--- src/rtl/pbs_pkg.sv ---
// Shared battle-system definitions: move encodings and the player-input FSM state type.
package pbs_pkg;

  localparam logic [1:0] MOVE_TACKLE = 2'b00;
  localparam logic [1:0] MOVE_EMBER  = 2'b01;
  localparam logic [1:0] MOVE_SURF   = 2'b10;
  localparam logic [1:0] MOVE_LEECH  = 2'b11;

  typedef enum logic [1:0] {
    IDLE         = 2'b00,
    HOLD         = 2'b01,
    WAIT_RELEASE = 2'b10
  } state_t;

endpackage

--- src/rtl/key_debounce.sv ---
// Two-flop synchroniser and counter debouncer for an active-low key; emits registered
// press/release pulses one cycle after the debounced level flips, plus the pressed level.
module key_debounce #(
  parameter int DEBOUNCE_CYCLES = 16
) (
  input  logic clk,
  input  logic reset_n,
  input  logic key_n_i,
  output logic press_o,
  output logic release_o,
  output logic pressed_o
);

  localparam int CNT_W = $clog2(DEBOUNCE_CYCLES) + 1;
  localparam logic [CNT_W-1:0] CNT_LAST = CNT_W'(DEBOUNCE_CYCLES - 1);

  logic             sync1_q, sync2_q;
  logic             level_q, level_d;
  logic [CNT_W-1:0] cnt_q, cnt_d;
  logic             press_q, press_d;
  logic             release_q, release_d;
  logic             differ, flip;

  always_comb begin
    differ    = (sync2_q != level_q);
    flip      = differ && (cnt_q == CNT_LAST);
    cnt_d     = '0;
    level_d   = level_q;
    press_d   = 1'b0;
    release_d = 1'b0;
    if (flip) begin
      level_d   = sync2_q;
      press_d   = ~sync2_q;
      release_d = sync2_q;
    end else if (differ) begin
      cnt_d = cnt_q + CNT_W'(1);
    end
  end

  // Reset models a released key so no spurious press follows reset.
  always_ff @(posedge clk or negedge reset_n) begin
    if (!reset_n) begin
      sync1_q   <= 1'b1;
      sync2_q   <= 1'b1;
      level_q   <= 1'b1;
      cnt_q     <= '0;
      press_q   <= 1'b0;
      release_q <= 1'b0;
    end else begin
      sync1_q   <= key_n_i;
      sync2_q   <= sync1_q;
      level_q   <= level_d;
      cnt_q     <= cnt_d;
      press_q   <= press_d;
      release_q <= release_d;
    end
  end

  assign press_o   = press_q;
  assign release_o = release_q;
  assign pressed_o = ~level_q;

endmodule

--- src/rtl/move_input.sv ---
// Player input front end: captures the move select on a debounced key press and offers it
// over valid/ready, locking out further presses until consumed and the key is released.
module move_input
  import pbs_pkg::*;
#(
  parameter int DEBOUNCE_CYCLES = 16
) (
  input  logic       clk,
  input  logic       reset_n,
  input  logic       key_n,
  input  logic [1:0] move_sel,
  input  logic       enable,
  output logic [1:0] move,
  output logic       move_valid,
  input  logic       move_ready,
  output logic       rejected,
  output logic       pending
);

  logic       press, rel, pressed;
  state_t     state_q, state_d;
  logic [1:0] move_q, move_d;
  logic       rejected_q, rejected_d;

  key_debounce #(
    .DEBOUNCE_CYCLES(DEBOUNCE_CYCLES)
  ) u_key_debounce (
    .clk      (clk),
    .reset_n  (reset_n),
    .key_n_i  (key_n),
    .press_o  (press),
    .release_o(rel),
    .pressed_o(pressed)
  );

  always_comb begin
    state_d    = state_q;
    move_d     = move_q;
    rejected_d = 1'b0;
    unique case (state_q)
      IDLE: begin
        if (press) begin
          if (enable) begin
            move_d  = move_sel;
            state_d = HOLD;
          end else begin
            rejected_d = 1'b1;
          end
        end
      end
      HOLD: begin
        // A second press can only come from a release/re-press while the move is unclaimed.
        if (press) rejected_d = 1'b1;
        if (move_ready) state_d = pressed ? WAIT_RELEASE : IDLE;
      end
      WAIT_RELEASE: begin
        if (rel) state_d = IDLE;
      end
      default: state_d = IDLE;
    endcase
  end

  always_ff @(posedge clk or negedge reset_n) begin
    if (!reset_n) begin
      state_q    <= IDLE;
      move_q     <= MOVE_TACKLE;
      rejected_q <= 1'b0;
    end else begin
      state_q    <= state_d;
      move_q     <= move_d;
      rejected_q <= rejected_d;
    end
  end

  assign move       = move_q;
  assign move_valid = (state_q == HOLD);
  assign pending    = (state_q != IDLE);
  assign rejected   = rejected_q;

endmodule

--- config.mk ---
export PLATFORM = asap7
export DESIGN_NAME = move_input
export DESIGN_NICKNAME = d
export VERILOG_FILES = /design/src/rtl/pbs_pkg.sv /design/src/rtl/key_debounce.sv /design/src/rtl/move_input.sv
export SDC_FILE = /design/constraint.sdc
export NUM_CORES = 1
export LEC_CHECK = 0
export BUFFER_PORTS_ARGS = -buffer_cell BUFx2_ASAP7_75t_R
export CAP_MARGIN = 10
export CORE_AREA = 3 3 8.3 8.5
export CORNER = TC
export CTS_CLUSTER_DIAMETER = 15
export CTS_CLUSTER_SIZE = 24
export DETAILED_ROUTE_END_ITERATION = 10
export DIE_AREA = 0 0 11.3 11.5
export GPL_TIMING_DRIVEN = 0
export SLEW_MARGIN = 20
export SYNTH_ARGS = -nofsm -noshare
export SYNTH_HDL_FRONTEND = slang
export SYNTH_SLANG_ARGS = --single-unit
--- constraint.sdc ---
# times in ps, capacitances in fF
create_clock -name clk -period 250 [get_ports clk]
set_input_delay 50 -clock clk [delete_from_list [all_inputs] [get_ports clk]]
set_output_delay 50 -clock clk [all_outputs]
set_load 0.5 [all_outputs]
==> results of run 1 <==
==> final cells by class <==
cell class | instances | area share
sequential | 15 | 0.462
tap | 38 | 0.0899
timing repair buffer | 13 | 0.0793
tie | 15 | 0.0533
clock buffer | 4 | 0.0343
multi-input combinational | 29 | 0.239
inverter | 12 | 0.0426
==> routing by layer <==
metal / routed length [um] / share of wire
M3: 60 / 0.39
M5: 1 / 0.0065
M7: 0 / 0
M2: 70 / 0.45
M6: 0 / 0
M4: 22 / 0.14
==> worst register-to-register path, stage by stage (launching register included) <==
cell and delay (ps):
DFFASRHQNx1_ASAP7_75t_R 78, OR4x1_ASAP7_75t_R 55, NOR2x1_ASAP7_75t_R 21, AND3x2_ASAP7_75t_R 30
==> flip-flops by register name (all words and copies together), names as in the netlist <==
| register | cells |
|---|---|
| move | 2 |
| u_key_debounce.sync2_q | 1 |
| state_q | 2 |
| u_key_debounce.press_o | 1 |
| rejected | 1 |
| u_key_debounce.release_o | 1 |
| u_key_debounce.level_q | 1 |
| u_key_debounce.sync1_q | 1 |
| u_key_debounce.cnt_q | 5 |
==> what timing repair did <==
| item | CTS | global route |
|---|---|---|
| setup endpoints to repair | 0 | 1 |
| setup buffers | 0 | 2 |
| hold endpoints to repair | 0 | 0 |
==> kinds of logic after synthesis <==
logic type | count (synthesis)
AOI/OAI and AO/OA | 6
xor gates and xnor gates | 2
buffers and inverters | 12
DFF | 15
other | 1
and+or+nand+nor | 21
==> where the power goes <==
group | internal, mW | total [mW] | switching (mW)
registers | 0.0474 | 0.0507 | 0.00328
clock network | 0.0290 | 0.0520 | 0.0230
logic | 0.00583 | 0.0120 | 0.00615
==> layout by cell type (no fill, tap or decap) <==
cell,instances
AND2x2_ASAP7_75t_R,3
OAI21x1_ASAP7_75t_R,1
DFFASRHQNx1_ASAP7_75t_R,15
AND3x2_ASAP7_75t_R,2
BUFx3_ASAP7_75t_R,2
NAND2x1_ASAP7_75t_R,2
AOI21x1_ASAP7_75t_R,1
NOR2x1_ASAP7_75t_R,1
XOR2x2_ASAP7_75t_R,2
BUFx2_ASAP7_75t_R,14
AO21x1_ASAP7_75t_R,2
OR3x1_ASAP7_75t_R,4
AND3x1_ASAP7_75t_R,5
OA211x2_ASAP7_75t_R,1
AND5x1_ASAP7_75t_R,2
NAND2x2_ASAP7_75t_R,1
OA21x2_ASAP7_75t_R,1
TIEHIx1_ASAP7_75t_R,15
OR4x1_ASAP7_75t_R,1
INVx1_ASAP7_75t_R,12
BUFx10_ASAP7_75t_R,1
==> worst max-delay path by stage <==
| stage | cells after the start | slack, ps | end | from |
|---|---|---|---|---|
| after floorplan | 3 | 60 | u_key_debounce.release_o | u_key_debounce.cnt_q[0] |
| after global placement | 3 | 54 | u_key_debounce.release_o | u_key_debounce.cnt_q[0] |
| after detailed placement | 3 | 53 | u_key_debounce.release_o | u_key_debounce.cnt_q[0] |
| after CTS | 3 | 0.9 | move_valid | state_q[0] |
| after global routing | 2 | 10 | move_valid | state_q[1] |
| final | 2 | 16 | move_valid | state_q[1] |
==> cell usage after synthesis <==
master,number
AND2x2_ASAP7_75t_R,3
AO21x1_ASAP7_75t_R,2
NAND2x2_ASAP7_75t_R,1
OR3x1_ASAP7_75t_R,4
TIEHIx1_ASAP7_75t_R,1
OA21x2_ASAP7_75t_R,1
DFFASRHQNx1_ASAP7_75t_R,15
OR4x1_ASAP7_75t_R,1
AND3x1_ASAP7_75t_R,5
INVx1_ASAP7_75t_R,12
AOI21x1_ASAP7_75t_R,1
OAI21x1_ASAP7_75t_R,1
NAND2x1_ASAP7_75t_R,2
OA211x2_ASAP7_75t_R,1
AND5x1_ASAP7_75t_R,2
AND3x2_ASAP7_75t_R,2
NOR2x1_ASAP7_75t_R,1
XOR2x2_ASAP7_75t_R,2
==> metrics by stage <==
stage                util  area [um2]
floorplan               -        9.81
global placement    0.436        11.7
detailed placement  0.436        11.7
CTS                 0.452        12.1
global route        0.458        12.3
finish              0.458        12.3
==> summary.txt, run 1 <==
Status
  • Result of the run: complete, no violations

Synth
  • Adder-cell area share of the yosys netlist: 0
  • Post-synth top area cell: DFFASRHQNx1_ASAP7_75t_R
  • Simple-gate portion of the synthesized area: 0.217
  • Synthesized-area fraction occupied by ao, oa, aoi and oai cells: 0.0681
  • Mean area per synthesized cell: 0.161 um2
  • Top cell type's share of synthesized area: 0.618
  • Synthesized-area fraction occupied by xor and xnor cells: 0.0349
  • Cell count after synthesis: 57
  • Mapped Area: 9.20 um2
  • Cell types occupying the most area after synthesis: DFFASRHQNx1_ASAP7_75t_R 62%, INVx1_ASAP7_75t_R 5.7%, AND3x1_ASAP7_75t_R 4.8%
  • Main combinational cell family by area after synthesis: simple AND/OR/NAND/NOR gates
  • Synth Register Bits: 15
  • Total of warnings raised by yosys: 1
  • Distinct cell type count after synthesis: 18
  • Share of the yosys chip area belonging to registers: 0.618

Clock network
  • Clk Tree Root Cell: BUFx2_ASAP7_75t_R
  • Level count of the clock H-tree: 1
  • Count of cells resized by post-cts repair: 0
  • Number of buffers added to fix hold violations after cts: 0
  • CTS tree: done
  • Max clock buf depth: 2
  • Cts bufs inserted: 3
  • Worst-skew pair later-pin latency: 44 ps
  • Clock-pin slew of the registers on the worst-case setup and hold paths: 29 ps
  • Number of sinks driven by the clock tree: 15

Cells and area
  • Area taken by flip-flops and latches: 5.69 um2
  • Multi-input logic area: 2.95 um2
  • Final net count: 96
  • Final Non-Filler Cells: 126
  • Fraction of layout cells with a size suffix above 1: 0.307
  • Number of fillers in the final layout: 131
  • Number of antenna cells inserted: 0
  • Synthesis-to-finish area growth: 33.9%

Setup path
  • Required @ worst endpoint: 200 ps
  • Top delay family on crit path: flip-flops
  • List of cells traversed by the critical path: AND2x2, BUFx2
  • Critical path fanouts, max: 7
  • Startpoint kind of the worst setup timing path: flip-flop
  • Worst path arrival time: 184 ps
  • Capturing element type of the critical path: output port
  • FF-to-FF Start: u_key_debounce.cnt_q[0]
  • Setup slack, reg-to-reg: 52 ps
  • R2R depth: 3
  • Slowest stage cell, crit path: DFFASRHQNx1_ASAP7_75t_R
  • Kind of critical path: reg -> out
  • Number of buffer and inverter stages on the critical path: 1
  • Crit-path max cell delay: 88 ps
  • R2r endpoint: u_key_debounce.release_o

Place
  • Routability cong.: 0.443
  • HPWL after DPL: 124 um
  • Total of buffers placed on input and output ports: 11
  • Count of placed standard cells including taps: 120
  • Worst slack after detailed placement: 52.6 ps

Die
  • Floorplan die height: 11.5 um
  • Total I/O pin count: 12
  • Horizontal die dimension: 11.3 um
  • Rows: 19
  • Total Die Area: 130 um2
  • Area of the core: 26.9 um2
  • Effective utilization at floorplan: 0.342

Timing
  • Number of setup violations in the final report: 0
  • Final count of hold timing violations: 0
  • Max-slew violations: 0
  • Setup repair after global routing missed its margin: false
  • Worst-margin pin slew: 71.1 ps
  • Final-layout setup total negative slack: 0 ps
  • Headroom to the max-slew limit: 0.778
  • Final clock skew: 4.45 ps
  • Part of the cycle the worst path needs: 0.937
  • Clock period minus worst slack: 234 ps
  • Final-layout worst hold slack: 4.72 ps
  • Setup ws final: 15.8 ps
  • Max Freq: 4270 MHz

Hold path
  • Class of the tightest hold or removal check: in -> reg
  • Hold Path Depth: 1
  • WHS Endpoint: u_key_debounce.sync1_q
  • Critical hold path startpoint: key_n

Global route
  • GRT M3 Usage: 0.0214
  • Number of global-route vias before repair: 509
  • Largest net degree at the start of global routing: 16
  • Total Routing Usage GR: 0.0149
  • Routing layer with the top usage in global route: M2
  • Wire length of the first global-routing pass: 245 um
  • Global Route M4 Usage: 0.0150
  • Sum of overflow across all layers after global routing: 0
  • M2 track demand over resource: 0.0355

Detailed routing
  • Final WL: 154 um
  • Iteration count of the initial detailed-routing pass: 2
  • Total vias in the final route: 555
  • Per-cell via count in the routed design: 4.40
  • Wire length per cell after detailed routing: 1.22 um
  • Drt initial violations: 4
  • ANT nets after route: 0
  • # DRC: 0

Pwr
  • Overall power of the completed layout: 0.115 mW
  • Power density normalized to cell area: 9310 mW/mm2
  • Worst vdd ir: 3.88 mV
  • Static leakage power: 7.83 nW

Flow run
  • Max-cap check violation count: 0
No activity file was read; power rests on OpenSTA's default activity.
==> run 2: changes to the inputs <==
==> constraint.sdc (replaced) <==
# times in ps, capacitances in fF
create_clock -name clk -period 220 [get_ports clk]
set_input_delay 44 -clock clk [delete_from_list [all_inputs] [get_ports clk]]
set_output_delay 44 -clock clk [all_outputs]
set_load 0.5 [all_outputs]
==> run 2 against run 1 <==
  * Final cell count up 3.2%
  * Highest routed layer unchanged
  * Non-clock buffer count up 4
  * Wire length grew 2.6%
  * Register-to-register slack got worse by 30 ps
==> summary.txt, run 2 (synthesis gave the netlist of run 1 again) <==
Status
  • Result of the run: complete, no violations

Setup path
  • R2r endpoint: u_key_debounce.release_o
  • List of cells traversed by the critical path: BUFx3, NAND2x2, BUFx3
  • Critical path fanouts, max: 3
  • Capturing element type of the critical path: output port
  • Setup slack, reg-to-reg: 22 ps
  • Slowest stage cell, crit path: DFFASRHQNx1_ASAP7_75t_R
  • Required @ worst endpoint: 176 ps
  • R2R depth: 3
  • Most used cell along the critical path: BUFx3_ASAP7_75t_R
  • Startpoint kind of the worst setup timing path: flip-flop
  • FF-to-FF Start: u_key_debounce.cnt_q[0]
  • Crit-path max cell delay: 71 ps
  • Kind of critical path: reg -> out
  • Worst path arrival time: 175 ps

Cells and area
  • Number of fillers in the final layout: 133
  • Post-layout utilization of the core: 0.472
  • Flip-flop count of the largest register, all copies and words added: 5
  • Commonest non-fill, non-tap cells in the layout: 15 x DFFASRHQNx1_ASAP7_75t_R, 15 x TIEHIx1_ASAP7_75t_R, 13 x BUFx2_ASAP7_75t_R
  • Final Non-Filler Cells: 130
  • Fraction of layout cells with a size suffix above 1: 0.337
  • Synthesis-to-finish area growth: 37.9%
  • Area of all placed cells without fillers: 12.7 um2
  • Number of antenna cells inserted: 0
  • Most flop-heavy register: u_key_debounce.cnt_q
  • Final net count: 100

Timing
  • Number of setup violations in the final report: 0
  • Part of the cycle the worst path needs: 0.996
  • Final count of hold timing violations: 0
  • Setup ws final: 0.921 ps
  • Setup repair after global routing missed its margin: true
  • Max Freq: 4560 MHz
  • Worst-margin pin slew: 70.8 ps
  • Final-layout setup total negative slack: 0 ps
  • Final clock skew: 4.55 ps
  • Headroom to the max-slew limit: 0.779
  • Clock period minus worst slack: 219 ps
  • Final-layout worst hold slack: 0.0148 ps
  • Max-slew violations: 0

Die
  • Effective utilization at floorplan: 0.342
  • Total I/O pin count: 12
  • Horizontal die dimension: 11.3 um
  • Rows: 19
  • Total Die Area: 130 um2
  • Floorplan die height: 11.5 um
  • Area of the core: 26.9 um2

Place
  • Placed instance area: 11.7 um2
  • Worst slack after detailed placement: 22.6 ps
  • Total of buffers placed on input and output ports: 11
  • Routability cong.: 0.443
  • Count of placed standard cells including taps: 120
  • HPWL after DPL: 124 um

Detailed routing
  • M4 Wirelength: 20 um
  • Wire length per cell after detailed routing: 1.22 um
  • ANT nets after route: 0
  • Final WL: 158 um
  • Drt initial violations: 4
  • Wl on M2: 72 um
  • Total vias in the final route: 557
  • M3 routed wirelength: 63 um
  • Per-cell via count in the routed design: 4.28
  • # DRC: 0
  • Iteration count of the initial detailed-routing pass: 2

Pwr
  • Power density normalized to cell area: 10400 mW/mm2
  • Static leakage power: 8.53 nW
  • Worst vdd ir: 4.43 mV
  • Overall power of the completed layout: 0.132 mW

Global route
  • Wire length of the first global-routing pass: 251 um
  • Total Routing Usage GR: 0.0153
  • Number of global-route vias before repair: 536
  • Sum of overflow across all layers after global routing: 0
  • Largest net degree at the start of global routing: 16

Clock network
  • Level count of the clock H-tree: 1
  • Clock-pin slew of the registers on the worst-case setup and hold paths: 29 ps
  • Max clock buf depth: 2
  • Cts bufs inserted: 3
  • CTS tree: done
  • Clk Tree Root Cell: BUFx2_ASAP7_75t_R
  • Number of sinks driven by the clock tree: 15
  • Worst-skew pair later-pin latency: 44 ps

Flow run
  • Max-cap check violation count: 0

Hold path
  • Class of the tightest hold or removal check: in -> async
[run 2: changes by cell type in the layout (fill, tap and decap cells not counted), sizes merged]
cell / change
BUF: +4
[run 2: metal layers]
layer / vias up / share of wire / track usage
M6: 0 / 0 / 0
M3: 23 / 0.40 / 0.0232
M7: - / 0 / 0
M4: 2 / 0.13 / 0.0140
M5: 0 / 0.0063 / 0.00275
M1: 238 / - / -
M2: 294 / 0.46 / 0.0363
[run 2: report_power, final]
group          total, mW  internal, mW  switching (mW)
Combinational     0.0158       0.00790         0.00791
Clock             0.0592        0.0330          0.0262
Sequential        0.0570        0.0539         0.00311
[run 2: layout make-up]
class,count,area [um2],area share
tap,38,1.11,0.0874
timing repair buffer,17,1.34,0.106
sequential,15,5.69,0.448
multi-input combinational,29,2.95,0.232
tie,15,0.656,0.0517
inverter,12,0.525,0.0414
clock buffer,4,0.423,0.0333
[run 2: how the worst max path moves through the flow]
stage / slack [ps] / endpoint / from
after detailed placement: 23 / u_key_debounce.release_o / u_key_debounce.cnt_q[0]
after global placement: 24 / u_key_debounce.release_o / u_key_debounce.cnt_q[0]
after CTS: -0.3 / pending / state_q[0]
final: 0.9 / pending / state_q[0]
after global routing: -6 / pending / state_q[0]
after floorplan: 30 / u_key_debounce.release_o / u_key_debounce.cnt_q[0]
[run 2: timing repair]
action / 4_1_cts / 5_1_grt
endpoints found under the setup margin: 2 / 2
hold buffers: 1 / 0
hold endpoints to repair: 1 / 0
gates resized for setup: 1 / 1
setup buffers: 5 / 0
[run 2: worst max-delay path: cells and delay by family, from the launching register on]
family | cells | cell delay [ps]
simple gates | 1 | 12
buf+inv | 2 | 47
flops | 1 | 71
==> run 3: changes to the inputs <==
--- a/config.mk
+++ b/config.mk
@@ -5,14 +5,15 @@
 export SDC_FILE = /design/constraint.sdc
 export NUM_CORES = 1
 export LEC_CHECK = 0
+export ABC_CLOCK_PERIOD_IN_PS = 220
 export BUFFER_PORTS_ARGS = -buffer_cell BUFx2_ASAP7_75t_R
 export CAP_MARGIN = 10
-export CORE_AREA = 3 3 8.3 8.5
+export CORE_AREA = 1 1 6.3 6.5
 export CORNER = TC
 export CTS_CLUSTER_DIAMETER = 15
 export CTS_CLUSTER_SIZE = 24
 export DETAILED_ROUTE_END_ITERATION = 10
-export DIE_AREA = 0 0 11.3 11.5
+export DIE_AREA = 0 0 7.3 7.5
 export GPL_TIMING_DRIVEN = 0
 export SLEW_MARGIN = 20
 export SYNTH_ARGS = -nofsm -noshare
==> run 3 against run 2 <==
  * Design area grew 0.46%
  * Utilization decreased by 2.2 points
  * Critical path depth did not move
  * Clock skew shrank 0.98 ps
  * Largest power group unchanged
==> summary.txt, run 3 (synthesis gave the netlist of run 1 again) <==
Global route
  • Number of global-route vias before repair: 589
  • Largest net degree at the start of global routing: 16
  • Wire length of the first global-routing pass: 233 um
  • Sum of overflow across all layers after global routing: 0
  • Total Routing Usage GR: 0.0330

Detailed routing
  • Drt initial violations: 0
  • Final WL: 135 um
  • Wire length per cell after detailed routing: 1.02 um
  • # DRC: 0
  • ANT nets after route: 0
  • Total vias in the final route: 591
  • Iteration count of the initial detailed-routing pass: 1
  • Per-cell via count in the routed design: 4.48

Pwr
  • Power density normalized to cell area: 10400 mW/mm2
  • Worst vdd ir: 3.28 mV
  • Static leakage power: 8.45 nW

Status
  • Result of the run: complete, no violations

Setup path
  • Capturing element type of the critical path: output port
  • R2r endpoint: u_key_debounce.release_o
  • Setup slack, reg-to-reg: 18 ps
  • Required @ worst endpoint: 176 ps
  • R2R depth: 3
  • Kind of critical path: reg -> out
  • FF-to-FF Start: u_key_debounce.cnt_q[0]
  • Worst setup path startpoint: state_q[0]
  • Critical path fanouts, max: 3
  • Worst path arrival time: 173 ps
  • Startpoint kind of the worst setup timing path: flip-flop

Place
  • Count of placed standard cells including taps: 122
  • Placed instance area: 11.8 um2
  • Total of buffers placed on input and output ports: 11
  • Worst slack after detailed placement: 23.6 ps
  • Routability cong.: 0.457
  • HPWL after DPL: 101 um

Die
  • Rows: 20
  • Total I/O pin count: 12
  • Effective utilization at floorplan: 0.325
  • Total Die Area: 54.8 um2
  • Floorplan die height: 7.50 um
  • Horizontal die dimension: 7.30 um
  • Area of the core: 28.3 um2

Clock network
  • Cts bufs inserted: 3
  • Clk Tree Root Cell: BUFx2_ASAP7_75t_R
  • Level count of the clock H-tree: 1
  • Worst-skew pair later-pin latency: 43 ps
  • CTS tree: done
  • Max clock buf depth: 2
  • Clock-pin slew of the registers on the worst-case setup and hold paths: 28 ps
  • Number of sinks driven by the clock tree: 15

Cells and area
  • Fraction of layout cells with a size suffix above 1: 0.337
  • Final net count: 100
  • Commonest non-fill, non-tap cells in the layout: 15 x DFFASRHQNx1_ASAP7_75t_R, 15 x TIEHIx1_ASAP7_75t_R, 13 x BUFx2_ASAP7_75t_R
  • Number of antenna cells inserted: 0
  • Most flop-heavy register: u_key_debounce.cnt_q
  • Flip-flop count of the largest register, all copies and words added: 5
  • Synthesis-to-finish area growth: 38.5%
  • Area of all placed cells without fillers: 12.7 um2
  • Final Non-Filler Cells: 132

Timing
  • Setup ws final: 3.06 ps
  • Part of the cycle the worst path needs: 0.986
  • Number of setup violations in the final report: 0
  • Final count of hold timing violations: 0
  • Headroom to the max-slew limit: 0.780
  • Clock period minus worst slack: 217 ps
  • Max-slew violations: 0
  • Max Freq: 4610 MHz
  • Final clock skew: 3.58 ps
  • Worst-margin pin slew: 70.5 ps
  • Setup repair after global routing missed its margin: true

Flow run
  • Max-cap check violation count: 0

Hold path
  • Class of the tightest hold or removal check: in -> async
## run 3: what timing repair did
| item | 4_1_cts | 5_1_grt |
|---|---|---|
| hold buffers | 1 | 0 |
| setup buffers | 4 | 1 |
| hold endpoints to repair | 1 | 0 |
| resized for setup | 1 | 1 |
| endpoints found under the setup margin | 1 | 2 |
## run 3: cell type report
cell class,instances,area [um2]
Sequential cell,15,5.69
Tie cell,15,0.656
Timing Repair Buffer,17,1.34
Tap cell,40,1.17
Fill cell,149,15.5
Inverter,12,0.525
Multi-Input combinational cell,29,2.95
Clock buffer,4,0.423
## run 3: worst max-delay path, stage by stage (launching register included)
cell                     delay (ps)
DFFASRHQNx1_ASAP7_75t_R          70
BUFx3_ASAP7_75t_R                28
NAND2x2_ASAP7_75t_R              12
BUFx3_ASAP7_75t_R                19
## run 3: per-layer routing
metal	global-route usage	vias up	routed length, um
M1	-	238	-
M2	0.0673	327	55
M3	0.0621	21	61
M4	0.0206	5	15
M5	0.0137	0	2
M6	0	0	0
M7	0	-	0
## run 3: how the worst max path moves through the flow
| stage | endpoint | cells past startpoint | slack, ps |
|---|---|---|---|
| finish | pending | 3 | 3 |
| CTS | move_valid | 2 | 0.4 |
| detailed placement | u_key_debounce.press_o | 3 | 24 |
| floorplan | u_key_debounce.release_o | 3 | 30 |
| global placement | u_key_debounce.press_o | 3 | 24 |
| global route | move_valid | 3 | -4 |
## run 3: report_power, final
group / internal [mW] / switching (mW)
clock network: 0.0330 / 0.0260
logic: 0.00870 / 0.00787
registers: 0.0539 / 0.00329
## run 3: stage by stage
stage / TNS [ps] / util / total power, mW / hold WS, ps
CTS: 0 / 0.447 / 0.132 / 1.61
floorplan: 0 / - / 0.0677 / 17.3
global route: -8.25 / 0.451 / 0.138 / 0.664
global placement: 0 / 0.416 / 0.0727 / 47.7
finish: 0 / 0.451 / 0.133 / 0.863
detailed placement: 0 / 0.416 / 0.0729 / 48.0
